==> src/rtl/cpu_pkg.sv <==
// Shared processor definitions: opcode set, accumulator source encodings,
// writeback FSM states and the ALU-opcode classifier used by the controller.
package cpu_pkg;

    localparam logic [3:0] OP_NOP  = 4'b0000;
    localparam logic [3:0] OP_ADD  = 4'b0001;
    localparam logic [3:0] OP_SUB  = 4'b0010;
    localparam logic [3:0] OP_NOR  = 4'b0011;
    localparam logic [3:0] OP_SHFR = 4'b1011;
    localparam logic [3:0] OP_SHFL = 4'b1100;

    localparam logic [1:0] SRC_ALU  = 2'b00;
    localparam logic [1:0] SRC_REG  = 2'b01;
    localparam logic [1:0] SRC_DATA = 2'b10;
    localparam logic [1:0] SRC_HOLD = 2'b11;

    typedef enum logic [1:0] {
        ST_IDLE   = 2'd0,
        ST_SETTLE = 2'd1,
        ST_WRITE  = 2'd2,
        ST_DONE   = 2'd3
    } wb_state_t;

    function automatic logic is_alu_op(input logic [3:0] op);
        case (op)
            OP_ADD, OP_SUB, OP_NOR, OP_SHFR, OP_SHFL: return 1'b1;
            default:                                  return 1'b0;
        endcase
    endfunction

endpackage

==> src/rtl/acc_writeback_unit_if.sv <==
// Controller/ALU-facing bundle of the accumulator writeback stage.
interface acc_writeback_unit_if #(parameter int WIDTH = 8);
    logic             start;
    logic [3:0]       op;
    logic [1:0]       acc_src;
    logic [WIDTH-1:0] alu_out;
    logic             alu_zero_flag;
    logic             alu_carry_out;
    logic [WIDTH-1:0] reg_in;
    logic [WIDTH-1:0] data_in;
    logic [3:0]       alu_select;
    logic [WIDTH-1:0] acc_q;
    logic             zero_q;
    logic             carry_q;
    logic             busy;
    logic             done;

    modport master (
        output start, op, acc_src, alu_out, alu_zero_flag, alu_carry_out, reg_in, data_in,
        input  alu_select, acc_q, zero_q, carry_q, busy, done
    );

    modport slave (
        input  start, op, acc_src, alu_out, alu_zero_flag, alu_carry_out, reg_in, data_in,
        output alu_select, acc_q, zero_q, carry_q, busy, done
    );
endinterface

==> src/rtl/acc_writeback_unit_settle_timer.sv <==
// Loadable down-counter that stops at zero; times the ALU settle window.
module settle_timer #(
    parameter int CNT_W = 4
) (
    input  logic             clk,
    input  logic             rst_n,
    input  logic             load,
    input  logic [CNT_W-1:0] load_value,
    input  logic             dec,
    output logic             is_zero
);
    logic [CNT_W-1:0] cnt;

    always_ff @(posedge clk or negedge rst_n) begin
        if (!rst_n) begin
            cnt <= '0;
        end else if (load) begin
            cnt <= load_value;
        end else if (dec && (cnt != '0)) begin
            cnt <= cnt - 1'b1;
        end
    end

    assign is_zero = (cnt == '0);
endmodule

==> src/rtl/acc_writeback_unit.sv <==
// Accumulator/flag owner behind the ALU: drives alu_select, waits for the
// result to settle, then writes ACC from ALU, REG or DATA.
module acc_writeback_unit
    import cpu_pkg::*;
#(
    parameter int WIDTH          = 8,
    parameter int SETTLE_CYCLES  = 2,
    parameter bit LOAD_SETS_ZERO = 1'b1
) (
    input  logic                 clk,
    input  logic                 rst_n,
    acc_writeback_unit_if.slave  bus
);
    localparam logic [3:0] SETTLE_INIT = 4'(SETTLE_CYCLES - 1);

    wb_state_t  state, next_state;
    logic [3:0] op_q;
    logic [1:0] src_q;
    logic       timer_load, timer_zero;
    logic [WIDTH-1:0] load_value;

    assign timer_load = (state == ST_IDLE) && bus.start && (bus.acc_src == SRC_ALU)
                        && is_alu_op(bus.op);

    settle_timer #(.CNT_W(4)) u_settle_timer (
        .clk        (clk),
        .rst_n      (rst_n),
        .load       (timer_load),
        .load_value (SETTLE_INIT),
        .dec        (state == ST_SETTLE),
        .is_zero    (timer_zero)
    );

    always_ff @(posedge clk or negedge rst_n) begin
        if (!rst_n) begin
            state <= ST_IDLE;
        end else begin
            state <= next_state;
        end
    end

    always_comb begin
        next_state = state;
        case (state)
            ST_IDLE: begin
                if (bus.start) begin
                    if (bus.acc_src == SRC_ALU) begin
                        next_state = is_alu_op(bus.op) ? ST_SETTLE : ST_DONE;
                    end else if (bus.acc_src == SRC_HOLD) begin
                        next_state = ST_DONE;
                    end else begin
                        next_state = ST_WRITE;
                    end
                end
            end
            ST_SETTLE: if (timer_zero) next_state = ST_WRITE;
            ST_WRITE:  next_state = ST_DONE;
            default:   next_state = ST_IDLE;
        endcase
    end

    // Select stays on the latched op through WRITE so the result is stable at capture.
    always_comb begin
        bus.busy       = (state == ST_SETTLE) || (state == ST_WRITE);
        bus.done       = (state == ST_DONE);
        bus.alu_select = OP_NOP;
        if (((state == ST_SETTLE) || (state == ST_WRITE)) && (src_q == SRC_ALU)) begin
            bus.alu_select = op_q;
        end
    end

    always_ff @(posedge clk or negedge rst_n) begin
        if (!rst_n) begin
            op_q  <= OP_NOP;
            src_q <= SRC_ALU;
        end else if ((state == ST_IDLE) && bus.start) begin
            op_q  <= bus.op;
            src_q <= bus.acc_src;
        end
    end

    assign load_value = (src_q == SRC_REG) ? bus.reg_in : bus.data_in;

    always_ff @(posedge clk or negedge rst_n) begin
        if (!rst_n) begin
            bus.acc_q   <= '0;
            bus.zero_q  <= 1'b0;
            bus.carry_q <= 1'b0;
        end else if (state == ST_WRITE) begin
            if (src_q == SRC_ALU) begin
                bus.acc_q   <= bus.alu_out;
                bus.zero_q  <= bus.alu_zero_flag;
                bus.carry_q <= bus.alu_carry_out;
            end else if (src_q != SRC_HOLD) begin
                bus.acc_q <= load_value;
                if (LOAD_SETS_ZERO) bus.zero_q <= (load_value == '0);
            end
        end
    end
endmodule

==> src/flat_wrapper.sv <==
// flat-port wrapper written by rule: the top's interface ports become plain ports
module acc_writeback_unit_flat import cpu_pkg::*;
#(
    parameter int WIDTH          = 8,
    parameter int SETTLE_CYCLES  = 2,
    parameter bit LOAD_SETS_ZERO = 1'b1
)
  (clk, rst_n, bus_start, bus_op, bus_acc_src, bus_alu_out, bus_alu_zero_flag, bus_alu_carry_out, bus_reg_in, bus_data_in, bus_alu_select, bus_acc_q, bus_zero_q, bus_carry_q, bus_busy, bus_done);
  acc_writeback_unit_if #(.WIDTH(WIDTH)) bus_i ();
  input  logic clk;
  input  logic rst_n;
  input wire logic [$bits(bus_i.start)-1:0] bus_start;
  input wire logic [$bits(bus_i.op)-1:0] bus_op;
  input wire logic [$bits(bus_i.acc_src)-1:0] bus_acc_src;
  input wire logic [$bits(bus_i.alu_out)-1:0] bus_alu_out;
  input wire logic [$bits(bus_i.alu_zero_flag)-1:0] bus_alu_zero_flag;
  input wire logic [$bits(bus_i.alu_carry_out)-1:0] bus_alu_carry_out;
  input wire logic [$bits(bus_i.reg_in)-1:0] bus_reg_in;
  input wire logic [$bits(bus_i.data_in)-1:0] bus_data_in;
  output wire logic [$bits(bus_i.alu_select)-1:0] bus_alu_select;
  output wire logic [$bits(bus_i.acc_q)-1:0] bus_acc_q;
  output wire logic [$bits(bus_i.zero_q)-1:0] bus_zero_q;
  output wire logic [$bits(bus_i.carry_q)-1:0] bus_carry_q;
  output wire logic [$bits(bus_i.busy)-1:0] bus_busy;
  output wire logic [$bits(bus_i.done)-1:0] bus_done;
  assign bus_i.start = bus_start;
  assign bus_i.op = bus_op;
  assign bus_i.acc_src = bus_acc_src;
  assign bus_i.alu_out = bus_alu_out;
  assign bus_i.alu_zero_flag = bus_alu_zero_flag;
  assign bus_i.alu_carry_out = bus_alu_carry_out;
  assign bus_i.reg_in = bus_reg_in;
  assign bus_i.data_in = bus_data_in;
  assign bus_alu_select = bus_i.alu_select;
  assign bus_acc_q = bus_i.acc_q;
  assign bus_zero_q = bus_i.zero_q;
  assign bus_carry_q = bus_i.carry_q;
  assign bus_busy = bus_i.busy;
  assign bus_done = bus_i.done;
  acc_writeback_unit #(.WIDTH(WIDTH), .SETTLE_CYCLES(SETTLE_CYCLES), .LOAD_SETS_ZERO(LOAD_SETS_ZERO)) u_core (.clk(clk), .rst_n(rst_n), .bus(bus_i));
endmodule
==> config.mk <==
export PLATFORM = ihp-sg13g2
export DESIGN_NAME = acc_writeback_unit_flat
export DESIGN_NICKNAME = d
export VERILOG_FILES = /design/src/rtl/cpu_pkg.sv /design/src/rtl/acc_writeback_unit_if.sv /design/src/rtl/acc_writeback_unit_settle_timer.sv /design/src/rtl/acc_writeback_unit.sv /design/src/flat_wrapper.sv
export SDC_FILE = /design/constraint.sdc
export NUM_CORES = 1
export LEC_CHECK = 0
export BUFFER_PORTS_ARGS = -buffer_cell sg13g2_buf_1
export CAP_MARGIN = 20
export CORE_UTILIZATION = 35
export CTS_CLUSTER_SIZE = 7
export DETAILED_ROUTE_END_ITERATION = 10
export HOLD_SLACK_MARGIN = 0.08
export SLEW_MARGIN = 20
export SYNTH_ARGS = -nofsm -noshare
export SYNTH_HDL_FRONTEND = slang
export SYNTH_SLANG_ARGS = --single-unit
==> constraint.sdc <==
create_clock -name clk -period 0.9 [get_ports clk]
set_clock_uncertainty 0.05 [all_clocks]
set_input_delay 0.09 -clock clk [delete_from_list [all_inputs] [get_ports clk]]
set_output_delay 0.09 -clock clk [all_outputs]
set_load 0.01 [all_outputs]
==> ihp-sg13g2_excerpts/config.mk <==
# From ihp-sg13g2/config.mk (excerpt)
# The design's config.mk overrides what is set with ?=.
export DONT_USE_CELLS += \
sg13g2_lgcp_1 \
sg13g2_sighold \
sg13g2_slgcp_1 \
sg13g2_dfrbp_2
export IO_PLACER_V ?= Metal2
export IO_PLACER_H ?= Metal3
export CORE_MARGIN ?= 17.5
export PLACE_DENSITY ?= 0.65
export MIN_ROUTING_LAYER    ?= Metal2
export MAX_ROUTING_LAYER    ?= Metal5
==> ihp-sg13g2_excerpts/tech.lef <==
# From ihp-sg13g2/lef/sg13g2_tech.lef (excerpt)
LAYER Metal2
  TYPE ROUTING ;
  DIRECTION VERTICAL ;
  PITCH 0.48 ;
  WIDTH 0.20 ;
END Metal2
LAYER Metal3
  TYPE ROUTING ;
  DIRECTION HORIZONTAL ;
  PITCH 0.42 ;
  WIDTH 0.20 ;
END Metal3
LAYER Metal4
  TYPE ROUTING ;
  DIRECTION VERTICAL ;
  PITCH 0.48 ;
  WIDTH 0.20 ;
END Metal4
LAYER Metal5
  TYPE ROUTING ;
  DIRECTION HORIZONTAL ;
  PITCH 0.42 ;
  WIDTH 0.20 ;
END Metal5
# From ihp-sg13g2/lef/sg13g2_stdcell.lef (excerpt)
SITE CoreSite
  CLASS CORE ;
  SIZE 0.48 BY 3.78 ;
END CoreSite
==> ihp-sg13g2_excerpts/setRC.tcl <==
# From ihp-sg13g2/setRC.tcl (excerpt)
# kohm/um and pF/um, for estimates until the routed wires are extracted.
set_layer_rc -layer Metal2 -resistance 2.53519E-03 -capacitance 1.69121E-04
set_layer_rc -layer Metal3 -resistance 1.54329E-03 -capacitance 1.82832E-04
set_layer_rc -layer Metal4 -resistance 6.31424E-04 -capacitance 1.66454E-04
set_layer_rc -layer Metal5 -resistance 6.84051E-04 -capacitance 8.57431E-05
set_wire_rc -signal -resistance 2.07259E-03 -capacitance 1.73072E-04
set_wire_rc -clock -resistance 2.48603E-03 -capacitance 1.44812E-04
==> ihp-sg13g2_excerpts/cells.lib <==
/* Excerpt of the cell library that the flow read, with its values unchanged. It holds, for a
   selection of cell families, the type with the most instances after synthesis of the first run. It
   also covers part of the worst setup path after layout of the first run. Delay tables are given
   for some arcs of that path. Other cells, attributes and tables are omitted. */
/* ihp-sg13g2/lib/sg13g2_stdcell_typ_1p20V_25C.lib */
library (sg13g2_stdcell_typ_1p20V_25C) {
  delay_model : table_lookup;
  capacitive_load_unit (1,pf);
  leakage_power_unit : "1pW";
  time_unit : "1ns";
  voltage_unit : "1V";
  nom_temperature : 25;
  nom_voltage : 1.2;
  operating_conditions (sg13g2_stdcell_typ_1p20V_25C) {
    process : 1;
    temperature : 25;
    voltage : 1.2;
  }
  lu_table_template (TIMING_DELAY_7x7ds1) {
    variable_1 : input_net_transition;
    variable_2 : total_output_net_capacitance;
  }
  cell (sg13g2_a21oi_1) {
    area : 9.072;
    cell_leakage_power : 114.477;
    pin (Y) {
      direction : "output";
      function : "!((A1*A2)+B1)";
      max_capacitance : 0.3;
    }
    pin (A1) {
      direction : "input";
      capacitance : 0.00301392;
      rise_capacitance : 0.00298592;
      fall_capacitance : 0.00304192;
    }
    pin (A2) {
      direction : "input";
      capacitance : 0.00304949;
      rise_capacitance : 0.00309582;
      fall_capacitance : 0.00300316;
    }
    pin (B1) {
      direction : "input";
      capacitance : 0.00287829;
      rise_capacitance : 0.0029488;
      fall_capacitance : 0.00280779;
    }
  }
  cell (sg13g2_dfrbpq_1) {
    area : 48.9888;
    cell_leakage_power : 510.516;
    pin (Q) {
      direction : "output";
      function : "IQ";
      max_capacitance : 0.3;
    }
    pin (CLK) {
      direction : "input";
      capacitance : 0.00276968;
      rise_capacitance : 0.00296935;
      fall_capacitance : 0.00253673;
    }
    pin (D) {
      direction : "input";
      capacitance : 0.00141962;
      rise_capacitance : 0.00140953;
      fall_capacitance : 0.00142972;
    }
    pin (RESET_B) {
      direction : "input";
      capacitance : 0.00508666;
      rise_capacitance : 0.00509659;
      fall_capacitance : 0.00507838;
    }
    ff (IQ,IQN) {
      clear : "RESET_B'";
      clocked_on : "CLK";
      next_state : "D";
    }
  }
  cell (sg13g2_dfrbpq_2) {
    area : 50.8032;
    pin (Q) {
      direction : "output";
      function : "IQ";
      max_capacitance : 0.6;
      timing () {
        related_pin : "CLK";
        timing_sense : non_unate;
        timing_type : rising_edge;
        cell_fall (TIMING_DELAY_7x7ds1) {
          index_1 ("0.0186, 0.0966, 0.174, 0.3294, 0.6408, 1.263, 2.5074");
          index_2 ("0.001, 0.0468, 0.078, 0.1296, 0.216, 0.36, 0.6");
          values ( \
            "0.166796, 0.229169, 0.264228, 0.321604, 0.417295, 0.576601, 0.841756", \
            "0.204373, 0.266674, 0.301771, 0.359087, 0.454836, 0.614001, 0.879566", \
            "0.229688, 0.291984, 0.327085, 0.384473, 0.480137, 0.639458, 0.904642", \
            "0.266348, 0.328652, 0.363775, 0.42114, 0.516847, 0.676008, 0.941281", \
            "0.317347, 0.379652, 0.414753, 0.472102, 0.567793, 0.727, 0.992259", \
            "0.386113, 0.448498, 0.483598, 0.540978, 0.636648, 0.795895, 1.06114", \
            "0.47277, 0.535037, 0.570129, 0.627507, 0.723248, 0.882508, 1.14765" \
          );
        }
      }
    }
    pin (CLK) {
      direction : "input";
      capacitance : 0.00277906;
      rise_capacitance : 0.00297907;
      fall_capacitance : 0.00254571;
    }
    pin (D) {
      direction : "input";
      capacitance : 0.00142328;
      rise_capacitance : 0.00141333;
      fall_capacitance : 0.00143324;
    }
    pin (RESET_B) {
      direction : "input";
      capacitance : 0.00513072;
      rise_capacitance : 0.00514108;
      fall_capacitance : 0.00512209;
    }
    ff (IQ,IQN) {
      clear : "RESET_B'";
      clocked_on : "CLK";
      next_state : "D";
    }
  }
  cell (sg13g2_nand2_1) {
    area : 7.2576;
    cell_leakage_power : 81.2456;
    pin (Y) {
      direction : "output";
      function : "!(A*B)";
      max_capacitance : 0.3;
    }
    pin (A) {
      direction : "input";
      capacitance : 0.00288593;
      rise_capacitance : 0.00292764;
      fall_capacitance : 0.00284422;
    }
    pin (B) {
      direction : "input";
      capacitance : 0.00297812;
      rise_capacitance : 0.00309603;
      fall_capacitance : 0.0028602;
    }
  }
  cell (sg13g2_nand2b_2) {
    area : 14.5152;
    pin (Y) {
      direction : "output";
      function : "!(!A_N*B)";
      max_capacitance : 0.6;
      timing () {
        related_pin : "A_N";
        timing_sense : positive_unate;
        timing_type : combinational;
        cell_fall (TIMING_DELAY_7x7ds1) {
          index_1 ("0.0186, 0.0966, 0.174, 0.3294, 0.6408, 1.263, 2.5074");
          index_2 ("0.001, 0.0468, 0.078, 0.1296, 0.216, 0.36, 0.6");
          values ( \
            "0.0842136, 0.188233, 0.254974, 0.364938, 0.548765, 0.855287, 1.36588", \
            "0.122387, 0.226631, 0.293458, 0.40356, 0.587554, 0.894106, 1.40512", \
            "0.148539, 0.254066, 0.320917, 0.431082, 0.615266, 0.92166, 1.43262", \
            "0.18721, 0.295218, 0.362141, 0.472347, 0.656424, 0.963047, 1.47398", \
            "0.240283, 0.354225, 0.421262, 0.53126, 0.715459, 1.02227, 1.53309", \
            "0.305728, 0.43165, 0.497936, 0.608675, 0.79228, 1.09934, 1.60973", \
            "0.386684, 0.53154, 0.601177, 0.71073, 0.894434, 1.20021, 1.71059" \
          );
        }
      }
    }
    pin (A_N) {
      direction : "input";
      capacitance : 0.00219968;
      rise_capacitance : 0.00223209;
      fall_capacitance : 0.00216728;
    }
    pin (B) {
      direction : "input";
      capacitance : 0.00561566;
      rise_capacitance : 0.00570838;
      fall_capacitance : 0.00552294;
    }
  }
}
After elaboration in Yosys (flattened, before gate mapping)
Index checks and enable logic that the tools add are counted.
- bits in registers: 22
- input bits: 35
- output and inout port bits: 16
- logic and storage cells: 57
- $add $sub $neg: 1
- equal/unequal tests: 13
- mux-type cells: 18
- reductions and logical operators: 18
- operator list (cell ; number):
    two-way mux 8 bit ; 3
    two-way mux 4 bit ; 3
    equality test 4 x 2 -> 1 bit, second input constant ; 2
    equality test 4 bit, second input constant ; 2
    logical NOT 8 bit ; 1
    two-way mux 2 bit ; 4
    two-way mux 1 bit ; 7
    equality test 2 bit, second input constant ; 3
    logical NOT 2 bit ; 3
    one-hot mux 2 bit (3 select lines) ; 1
    AND reduction 2 bit ; 3
    logical AND 1 bit ; 5
    OR reduction 5 bit ; 1
    equality test 2 x 1 -> 1 bit, second input constant ; 2
    equality test 4 x 1 -> 1 bit, second input constant ; 1
    logical NOT 4 bit ; 1
    != test 2 bit, second input constant ; 2
    nonzero test 2 bit ; 2
    nonzero test 4 bit ; 1
    subtractor 4 x 1 -> 4 bit, second input constant ; 1
    != test 2 x 1 -> 1 bit, second input constant ; 1
    logical OR 1 bit ; 1

Logic depth before layout (Yosys ltp)
Gate-level depths: netlist of the first run.
- depth after elaboration: 10
- mapped depth: 5
- depth with buffers taken out: 4

By module
A second synthesis of the first run with hierarchy kept.
- cell total of the unflattened synthesis: 139
- area total of the unflattened synthesis: 2333.2 um^2
- modules (own cells, without submodules) (module ; times used ; cells an instance ; area an instance (um^2) ; seq. area each (um^2)):
    acc_writeback_unit ; 1 ; 115 ; 1930.4 ; 881.8
    settle_timer ; 1 ; 24 ; 402.8 ; 196.0

Worst setup path before layout of the first run
No wires, ideal clock.
- kind: register -> register
- from: register u_core.state[0]
- to: register, netlist name u_core.bus.acc_q[4]
- setup time: 0.118 ns
- arrival time: 0.685 ns
- data required time: 0.732 ns
- path slack: 0.047 ns
- stages on the path, launching flop included: 5
- buffers on the path: 1
- clock period less this slack: 0.853 ns
- cells stage by stage: dfrbpq_1 > nand2b_2 > a21o_2 > buf_8 > mux2_1
- longest elaborated chain between the ends: 2
- RTL lines (item ; RTL line ; source):
    from (decl) ; acc_writeback_unit.sv:16 ; wb_state_t state, next_state;
    from (signal assigned) ; acc_writeback_unit.sv:38 ; state <= next_state;
    equality test 2 bit ; acc_writeback_unit.sv:89 ; end else if (state == ST_WRITE) begin
    AND reduction 2 bit (no source line) ; -- ;
Every way passes these cells.
A chain may end at the register's enable or synchronous reset.

Final worst setup path of the first run
- from: register u_core.state[1]
- to: output bus_alu_select[3]
- longest elaborated chain between the ends: 4
- elaborated cells on any way between the ends: 5
- classes of those cells: 2 x eq/ne; 1 x mux; 2 x reduce/logical
- RTL lines (item ; RTL line ; source):
    equality test 2 x 1 -> 1 bit or equality test 2 bit (tied branches) ; acc_writeback_unit.sv:67 ; if (((state == ST_SETTLE) || (state == ST_WRITE)) && (src_q == SRC_ALU)) begin
    logical OR 1 bit * ; acc_writeback_unit.sv:67 ;
    logical AND 1 bit * ; acc_writeback_unit.sv:67 ;
    two-way mux 4 bit * ; acc_writeback_unit.sv:67 ;
    to (decl) ; flat_wrapper.sv:20 ; output wire logic [$bits(bus_i.alu_select)-1:0] bus_alu_select;
Every way passes the cells marked *; elsewhere a longest branch is shown, timed or not.

Use of the excerpt's cells after synthesis of the first run
- instances and area (cell type ; number ; area of all instances (um^2)):
    dfrbpq_1 ; 22 ; 1077.8
    nand2_1 ; 15 ; 108.9
    a21oi_1 ; 14 ; 127.0
    nand2b_2 ; 1 ; 14.5
    other types (19) ; 80 ; 872.6
    all cells ; 132 ; 2200.8

Cell delays on the worst setup path of the routed design of the first run
Extracted parasitics: loads include the wires, and delays are computed at the effective capacitance, not at the whole load.
- kind: register -> output
- launch clock arrival: 0.1859 ns
- arcs (cell type ; arc ; transitions ; input wire delay (ns) ; input transition (ns) ; output load (pF) ; cell delay (ns)):
    dfrbpq_2 ; CLK to Q ; rise to fall ; 0.0000 ; 0.0440 ; 0.0112 ; 0.1930
    nand2b_2 ; A_N to Y ; fall to fall ; 0.0001 ; 0.0307 ; 0.0098 ; 0.1100
    nand2_2 ; B to Y ; fall to rise ; 0.0001 ; 0.0441 ; 0.0081 ; 0.0436
    and2_2 ; A to X ; rise to rise ; 0.0000 ; 0.0337 ; 0.0163 ; 0.1151
    and2_1 ; A to X ; rise to rise ; 0.0002 ; 0.0502 ; 0.0055 ; 0.0932
    buf_2 ; A to X ; rise to rise ; 0.0001 ; 0.0358 ; 0.0143 ; 0.0847
- arrival time: 0.8263 ns
- data required time: 0.7600 ns
- path slack: -0.0663 ns

==> results of run 1 <==
## kinds of logic after synthesis
family,Yosys count,share of synthesized area [%]
AO/OA/AOI/OAI,32,13.68
flip-flops,22,48.97
multiplexers,13,10.88
buffers and inverters,7,3.050
AND/OR/NAND/NOR,56,22.10
XOR/XNOR,2,1.319
## cell type report
class | instances | area share [%]
Clock inverter | 2 | 0.3511
Clock buffer | 5 | 2.341
Sequential cell | 22 | 34.99
Multi-Input combinational cell | 103 | 36.22
Inverter | 3 | 0.5266
Timing Repair Buffer | 83 | 25.57
## timing repair
item,CTS,global route
pin swaps,9,7
setup buffers,6,7
setup endpoints to repair,17,27
resized for setup,21,13
hold endpoints to repair,6,0
hold buffers,6,0
## per-layer routing
| metal | vias up | share of wire [%] | routed length, um |
|---|---|---|---|
| Metal1 | 649 | - | - |
| Metal2 | 558 | 51 | 2710 |
| Metal5 | - | 0 | 0 |
| Metal4 | 0 | 1.1 | 59 |
| Metal3 | 19 | 48 | 2517 |
## Yosys cell counts
library cell,n
nor3_1,3
nand2b_2,1
a21o_2,1
nand2_1,15
nand2_2,1
or4_1,1
mux2_2,2
mux2_1,11
and2_1,12
buf_8,1
inv_1,3
nand2b_1,6
buf_2,3
nor2b_1,4
a21oi_1,14
nor4_1,3
xnor2_1,2
nor2_1,7
o21ai_1,14
nand3_1,1
dfrbpq_1,22
a22oi_1,3
or2_1,2
## per-stage QoR
step | hold WS (ns) | TNS [ns]
floorplan | 0.1370 | 0
CTS | 0.08005 | -0.6050
detailed placement | 0.2283 | -0.1814
finish | 0.08461 | -0.7483
global route | 0.07860 | -1.789
global placement | 0.2218 | -0.09112
## layout by cell type, fill, tap and decap left out, drive strengths merged
master       Yosys  layout
nand2           16      16
inv              3       5
buf              4      82
nor3             3       3
dfrbpq          22      22
nor4             3       3
mux2            13      13
a21oi           14      14
a21o             1       1
xnor2            2       2
nand2b           7       7
nor2b            4       4
a22oi            3       3
and2            12      12
or2              2       2
o21ai           14      14
nor2             7       7
or4              1       1
dlygate4sd3      0       6
nand3            1       1
## registers in the layout, summed over array words and instances, names as in the netlist
| register | flops |
|---|---|
| u_core.bus.carry_q | 1 |
| u_core.op_q | 4 |
| u_core.bus.zero_q | 1 |
| u_core.src_q | 2 |
| u_core.bus.acc_q | 8 |
| u_core.u_settle_timer.cnt | 4 |
| u_core.state | 2 |
## final timing paths
check / start / endpoint / slack [ns] / cells after the start
max: u_core.state[1]$_DFFE_PN0P_ / bus_alu_select[3] / -0.07 / 5
min: bus_acc_src[1] / u_core.src_q[1]$_DFFE_PN0P_ / 0.08 / 2
max reg2reg: u_core.state[0]$_DFFE_PN0P_ / u_core.u_settle_timer.cnt[0]$_DFFE_PN0P_ / -0.06 / 6
min reg2reg: u_core.op_q[2]$_DFFE_PN0P_ / u_core.op_q[2]$_DFFE_PN0P_ / 0.24 / 2
max in group asynchronous: rst_n / u_core.u_settle_timer.cnt[3]$_DFFE_PN0P_ / 0.37 / 2
min in group asynchronous: rst_n / u_core.state[1]$_DFFE_PN0P_ / 0.22 / 1
## power breakdown
group / internal (mW) / switching (mW)
clock network: 0.211 / 0.210
registers: 1.98 / 0.178
logic: 1.12 / 0.888
==> impl_metrics.yaml, run 1 <==
place:
  dp_hpwl_um: 4225
  dp_cells: 193
  routabilityCongestion: 0.5338
  io_buffers: 50
  place_area_sq_um: 2664
  dp_worst_setup_slack_ns: -0.03829
setup_path:
  crit_slowest_cell: "dfrbpq_2"
  critPathArrivalTime_ns: 0.83
  endpoint_kind: "output pin"
  slowest_delay_ns: 0.19
  critPathKind: "reg2out"
  crit_chain: "nand2b_2 > nand2_2 > and2_2 > and2_1 > buf_2"
  path_buf_inv: 1
  cp-start-kind: "flop"
  path_max_fanout: 4
  crit_family: "simple AND/OR/NAND/NOR gates"
  required_ns: 0.76
yosys:
  yosysSeqAreaShare_pct: 48.97
  syn_inst: 132
  synth_area_per_cell_sq_um: 16.67
  synth_nets: 167
  ys_top_cells_by_area: "dfrbpq_1 49%, mux2_1 9.1%, a21oi_1 5.8%, o21ai_1 5.8%, nand2_1 4.9%"
  yosysTopAreaCell: "dfrbpq_1"
  syn-cell-area_sq_um: 2201
  yosysWarnings: 1
  ys_ff_latch: 22
  synth_top_area_share_pct: 48.97
  ys_types: 23
layout:
  seqCellArea_sq_um: 1085
  finalNonFillerCells: 218
  finalCoreUtilization_pct: 52.10
  fill_cells: 354
  nNetsFinal: 253
  multi_input_area_sq_um: 1123
  area_growth_syn_to_layout_pct: 40.89
  drive_gt1_share_pct: 21.10
  diodes: 0
  final_area_sq_um: 3101
global_routing:
  use_metal2_pct: 14.29
  busiest_layer: "Metal2"
  grtUsagemetal4_pct: 0
  grt_overflow: 0
  grt_max_degree: 9
  first_global_vias: 1290
  antenna_found_initial: 0
  groute.usage.overall_pct: 5.727
  grt_pass1_wl_um: 8136
  grtUsagemetal3_pct: 9.212
detailed_routing:
  antenna_left: 0
  vias: 1226
  drc: 0
  drt_iter0_drc: 54
  routed_wl_um: 5287
  avgViaCountPerCell: 5.624
  dr.pass1.iters: 6
  wl_per_cell_um: 24.25
cts:
  cts_buffers: 5
  path_clk_slew_ns: 0.04
  cts_sinks: 22
  insertion_delay_ns: 0.19
  cts_root_buf: "buf_4"
  cts_max_path_buffers: 2
  tritoncts: "built"
  htree_levels: 2
sta:
  rsz0062_at_grt: "yes"
  setup_viol: 22
  setup_ws_ns: -0.06629
  slew_headroom_pct: 90.29
  finalCritPeriodShare_pct: 107.4
  drv_slew: 0
  fanout_violations: 0
  fin_crit_ns: 0.9663
  max_freq_ghz: 1.035
  hold_viol_final: 0
  tightest_slew_ns: 0.2434
status:
  status: "finished with violations"
  violations: "setup timing"
min_path:
  hold_class: "in2reg"
power:
  ir_drop_mv: 8.952
  finalPower_mw: 4.594
  p_leak_nw: 196.5
  power_density_nw_per_um2: 1481
die:
  die_h_um: 114.3
  row_count: 20
  start_util_pct: 36.98
  tapCellCount: 0
  die_w_um: 114.3
  boundaryPins: 51
  die_area_sq_um: 13060
  coreArea_sq_um: 5951
job:
  maxCapViolations: 0
Note: power is estimated with default switching activity, not from simulation.
==> inputs of run 2 (changes only) <==
--- a/config.mk
+++ b/config.mk
@@ -11,6 +11,7 @@
 export CTS_CLUSTER_SIZE = 7
 export DETAILED_ROUTE_END_ITERATION = 10
 export HOLD_SLACK_MARGIN = 0.08
+export SETUP_SLACK_MARGIN = 0.3
 export SLEW_MARGIN = 20
 export SYNTH_ARGS = -nofsm -noshare
 export SYNTH_HDL_FRONTEND = slang
==> run 2 against run 1 <==
Net effect: the run still ends with setup timing unresolved; critical path depth did not move; first-iteration DRC count down 26%; utilization is 2.1 points higher; maximum frequency is 1.5% lower; non-clock buffer count increased by 6; cell count increased by 3.2%; combinational power up 12%.
==> impl_metrics.yaml, run 2 (same netlist as run 1, synthesis figures left out) <==
global_routing:
  grt_pass1_wl_um: 7617
  groute.usage.overall_pct: 5.365
  first_global_vias: 1276
  antenna_found_initial: 0
  grt_max_degree: 9
  grt_overflow: 0
detailed_routing:
  vias: 1191
  avgViaCountPerCell: 5.293
  wl_per_cell_um: 22.45
  antenna_left: 0
  drc: 0
  drt_iter0_drc: 40
  routed_wl_um: 5051
  dr.pass1.iters: 4
setup_path:
  path_max_fanout: 4
  cp-start-kind: "flop"
  endpoint_kind: "output pin"
  timing.rr.start: "u_core.state[1]$_DFFE_PN0P_"
  critPathArrivalTime_ns: 0.84
  required_ns: 0.76
  critPathKind: "reg2out"
  path_buf_inv: 1
  startpoint: "u_core.state[0]$_DFFE_PN0P_"
  crit_end: "bus_alu_select[3]"
  crit_chain: "nand2b_2 > nand2_2 > and2_2 > and2_1 > buf_2"
  r2r-end: "u_core.u_settle_timer.cnt[2]$_DFFE_PN0P_"
  path_depth: 5
  slowest_delay_ns: 0.19
  crit_slowest_cell: "dfrbpq_2"
  regToRegSetupSlack_ns: -0.07
  r2r_cells: 6
  crit_family: "simple AND/OR/NAND/NOR gates"
die:
  die_area_sq_um: 13060
  die_w_um: 114.3
  die_h_um: 114.3
  tapCellCount: 0
  boundaryPins: 51
  coreArea_sq_um: 5951
  row_count: 20
  start_util_pct: 36.98
layout:
  diodes: 0
  finalNonFillerCells: 225
  largest_register_ffs: 8
  fill_cells: 343
  nNetsFinal: 259
  top_regs: "u_core.bus.acc_q x8, u_core.op_q x4, u_core.u_settle_timer.cnt x4"
  final_area_sq_um: 3226
  top_register: "u_core.bus.acc_q"
  multi_input_area_sq_um: 1127
  final_cell_mix: "60 x buf_1, 17 x buf_2, 14 x o21ai_1"
  seqCellArea_sq_um: 1094
  finalCoreUtilization_pct: 54.21
  layout_commonest_cell: "buf_1"
  drive_gt1_share_pct: 28.44
  area_growth_syn_to_layout_pct: 46.58
status:
  violations: "setup timing"
  status: "finished with violations"
place:
  io_buffers: 50
  dp_hpwl_um: 4033
  dp_cells: 189
  dp_worst_setup_slack_ns: -0.02867
  routabilityCongestion: 0.5319
  place_area_sq_um: 2647
sta:
  finalCritPeriodShare_pct: 109.0
  setup_ws_ns: -0.08075
  tns_ns: -1.027
  rsz0062_at_grt: "yes"
  setup_viol: 25
  slew_headroom_pct: 89.98
  hold_ws_ns: 0.05930
  fanout_violations: 0
  tightest_slew_ns: 0.2511
  max_freq_ghz: 1.020
  hold_viol_final: 0
  fin_crit_ns: 0.9807
  drv_slew: 0
cts:
  cts_sinks: 22
  insertion_delay_ns: 0.19
  tritoncts: "built"
  cts_root_buf: "buf_4"
  cts_buffers: 5
  cts_max_path_buffers: 2
  htree_levels: 2
  path_clk_slew_ns: 0.04
power:
  ir_drop_mv: 11.23
  p_leak_nw: 192.5
  finalPower_mw: 4.882
  power_density_nw_per_um2: 1513
job:
  maxCapViolations: 0
min_path:
  hold_class: "in2reg"
run 2: cell count changes in the layout (fill, tap and decap cells not counted), moves of 2 or more:
cell,previous run,this run
inv_1,5,3
buf_2,12,17
dlygate4sd3_1,6,1
dfrbpq_2,4,9
buf_8,7,10
dfrbpq_1,18,13
buf_1,58,60
inv_2,0,2
run 2: worst min-delay path by stage:
stage | start | endpoint | slack (ns) | cells past startpoint
floorplan | rst_n | u_core.bus.acc_q[0]$_DFFE_PN0P_ | 0.14 | 0
global placement | u_core.op_q[2]$_DFFE_PN0P_ | u_core.op_q[2]$_DFFE_PN0P_ | 0.22 | 2
detailed placement | u_core.op_q[2]$_DFFE_PN0P_ | u_core.op_q[2]$_DFFE_PN0P_ | 0.23 | 2
CTS | bus_alu_carry_out | u_core.bus.carry_q$_DFFE_PN0P_ | 0.04 | 2
global route | bus_op[3] | u_core.op_q[3]$_DFFE_PN0P_ | 0.06 | 2
finish | bus_op[3] | u_core.op_q[3]$_DFFE_PN0P_ | 0.06 | 2
run 2: worst reg2reg max path, delay by kind of cell (launching register included):
| family | cells | stage delay [ns] |
|---|---|---|
| AND/OR/NAND/NOR | 3 | 0.30 |
| multiplexers | 1 | 0.14 |
| buffers and inverters | 2 | 0.16 |
| flip-flops | 1 | 0.19 |
run 2: timing repair:
| action | CTS | global route |
|---|---|---|
| hold endpoints to repair | 8 | 6 |
| endpoints found under the setup margin | 38 | 38 |
| pin swaps | 9 | 5 |
| setup buffers | 23 | 4 |
| gates resized for setup | 42 | 12 |
run 2: layout make-up:
| cell class | instances | share of cell area [%] |
|---|---|---|
| clock inverters | 2 | 0.3375 |
| flip-flops and latches | 22 | 33.91 |
| inverters | 3 | 0.6187 |
| clock buffers | 6 | 2.475 |
| multi-input cells | 103 | 34.93 |
| repair buffers | 89 | 27.73 |
run 2: metal layers:
layer	GRT usage, %	vias up	wire length, um
Metal2	12.44	505	2531
Metal4	0.2592	2	93
Metal5	0	-	7
Metal3	9.155	25	2419
Metal1	-	659	-
run 2: power breakdown:
part           internal (mW)  switching, mW
combinational           1.36          0.892
sequential              2.00          0.193
clock                  0.224          0.213
total                   3.58           1.30
==> inputs of run 3 (changes only) <==
==> constraint.sdc (replaced) <==
create_clock -name clk -period 0.8 [get_ports clk]
set_clock_uncertainty 0.05 [all_clocks]
set_input_delay 0.08 -clock clk [delete_from_list [all_inputs] [get_ports clk]]
set_output_delay 0.08 -clock clk [all_outputs]
set_load 0.01 [all_outputs]
==> run 3 against run 2 <==
Net effect: the flow still finishes with violations (setup timing); first-iteration DRC count up 100%; largest cell class unchanged; critical endpoint unchanged; die area did not move; worst hold slack got worse by 0.033 ns; sequential power is 10% higher; count of clock-buffer cells in the layout unchanged.
==> impl_metrics.yaml, run 3 (same netlist as run 1, synthesis figures left out) <==
layout:
  area_growth_syn_to_layout_pct: 45.51
  layout_commonest_cell: "buf_1"
  top_register: "u_core.bus.acc_q"
  fill_cells: 355
  drive_gt1_share_pct: 24.58
  multi_input_area_sq_um: 1092
  largest_register_ffs: 8
  final_area_sq_um: 3202
  nNetsFinal: 274
  seqCellArea_sq_um: 1087
  top_regs: "u_core.bus.acc_q x8, u_core.op_q x4, u_core.u_settle_timer.cnt x4"
  finalNonFillerCells: 240
  final_cell_mix: "71 x buf_1, 26 x buf_2, 17 x dfrbpq_1"
  diodes: 0
global_routing:
  groute.usage.overall_pct: 5.421
  grt_pass1_wl_um: 7783
  grt_overflow: 0
  first_global_vias: 1298
  grt_max_degree: 9
  antenna_found_initial: 0
sta:
  tightest_slew_ns: 0.1922
  hold_viol_final: 0
  fin_crit_ns: 0.9579
  setup_viol: 28
  drv_slew: 0
  max_freq_ghz: 1.044
  slew_headroom_pct: 92.33
  rsz0062_at_grt: "yes"
  fanout_violations: 0
  finalCritPeriodShare_pct: 119.7
  setup_ws_ns: -0.1579
  hold_ws_ns: 0.02583
power:
  power_density_nw_per_um2: 1655
  ir_drop_mv: 14.64
  finalPower_mw: 5.301
  p_leak_nw: 190.6
cts:
  cts_root_buf: "buf_4"
  cts_sinks: 22
  htree_levels: 2
  tritoncts: "built"
  cts_buffers: 5
  path_clk_slew_ns: 0.04
  cts_max_path_buffers: 2
  insertion_delay_ns: 0.19
die:
  row_count: 20
  boundaryPins: 51
  die_h_um: 114.3
  start_util_pct: 36.98
  tapCellCount: 0
  die_w_um: 114.3
  die_area_sq_um: 13060
  coreArea_sq_um: 5951
setup_path:
  critPathArrivalTime_ns: 0.83
  cp-start-kind: "flop"
  critPathKind: "reg2out"
  regToRegSetupSlack_ns: -0.14
  required_ns: 0.67
  path_max_fanout: 4
  endpoint_kind: "output pin"
job:
  maxCapViolations: 0
min_path:
  hold_class: "in2reg"
detailed_routing:
  drc: 0
  dr.pass1.iters: 4
  antenna_left: 0
  vias: 1237
  avgViaCountPerCell: 5.154
  routed_wl_um: 5158
  wl_per_cell_um: 21.49
  drt_iter0_drc: 81
place:
  routabilityCongestion: 0.5214
  dp_cells: 211
  io_buffers: 50
  place_area_sq_um: 2856
  dp_worst_setup_slack_ns: -0.1327
  dp_hpwl_um: 4183
status:
  violations: "setup timing"
  status: "finished with violations"
run 3: per-stage QoR:
step	setup TNS [ns]	util, %
6_report	-3.261	53.81
5_1_grt	-4.515	53.81
4_1_cts	-2.393	52.62
3_5_place_dp	-1.170	47.99
3_3_place_gp	-0.6568	47.99
2_1_floorplan	-0.1689	-
run 3: final timing paths:
path / startpoint / endpoint / cells after the start
setup reg to reg: u_core.state[0]$_DFFE_PN0P_ / u_core.bus.acc_q[0]$_DFFE_PN0P_ / 5
min in group asynchronous: rst_n / u_core.src_q[1]$_DFFE_PN0P_ / 1
max in group asynchronous: rst_n / u_core.u_settle_timer.cnt[2]$_DFFE_PN0P_ / 2
hold reg to reg: u_core.op_q[2]$_DFFE_PN0P_ / u_core.op_q[2]$_DFFE_PN0P_ / 2
hold / removal: bus_alu_carry_out / u_core.bus.carry_q$_DFFE_PN0P_ / 2
setup / recovery: u_core.state[1]$_DFFE_PN0P_ / bus_alu_select[3] / 5
run 3: metal layers:
layer	wire length, um	track usage (%)	vias to the layer above
Metal1	-	-	689
Metal2	2625	13.37	532
Metal3	2484	8.844	16
Metal4	49	0	0
Metal5	0	0	-
run 3: timing repair:
action / CTS / global route
setup buffers: 16 / 5
setup endpoints to repair: 38 / 38
gates cloned: 0 / 0
pin swaps: 5 / 6
hold endpoints to repair: 7 / 6
gates resized for setup: 28 / 9
run 3: worst max-delay path: stages (launching register included):
cell,delay (ns)
dfrbpq_2,0.20
nand2b_2,0.11
nand2_2,0.04
and2_2,0.12
and2_1,0.09
buf_2,0.08
run 3: area by class of cell:
cell class / count / share of cell area (%)
inverter: 3 / 0.5666
sequential: 22 / 33.94
timing repair buffer: 104 / 28.56
clock buffer: 6 / 2.493
clock inverter: 2 / 0.3399
multi-input combinational: 103 / 34.11
run 3: power by group:
| group | internal, mW | switching (mW) | total, mW |
|---|---|---|---|
| Clock | 0.252 | 0.244 | 0.496 |
| Combinational | 1.37 | 1.01 | 2.38 |
| Sequential | 2.24 | 0.188 | 2.42 |
| Total | 3.86 | 1.44 | 5.30 |
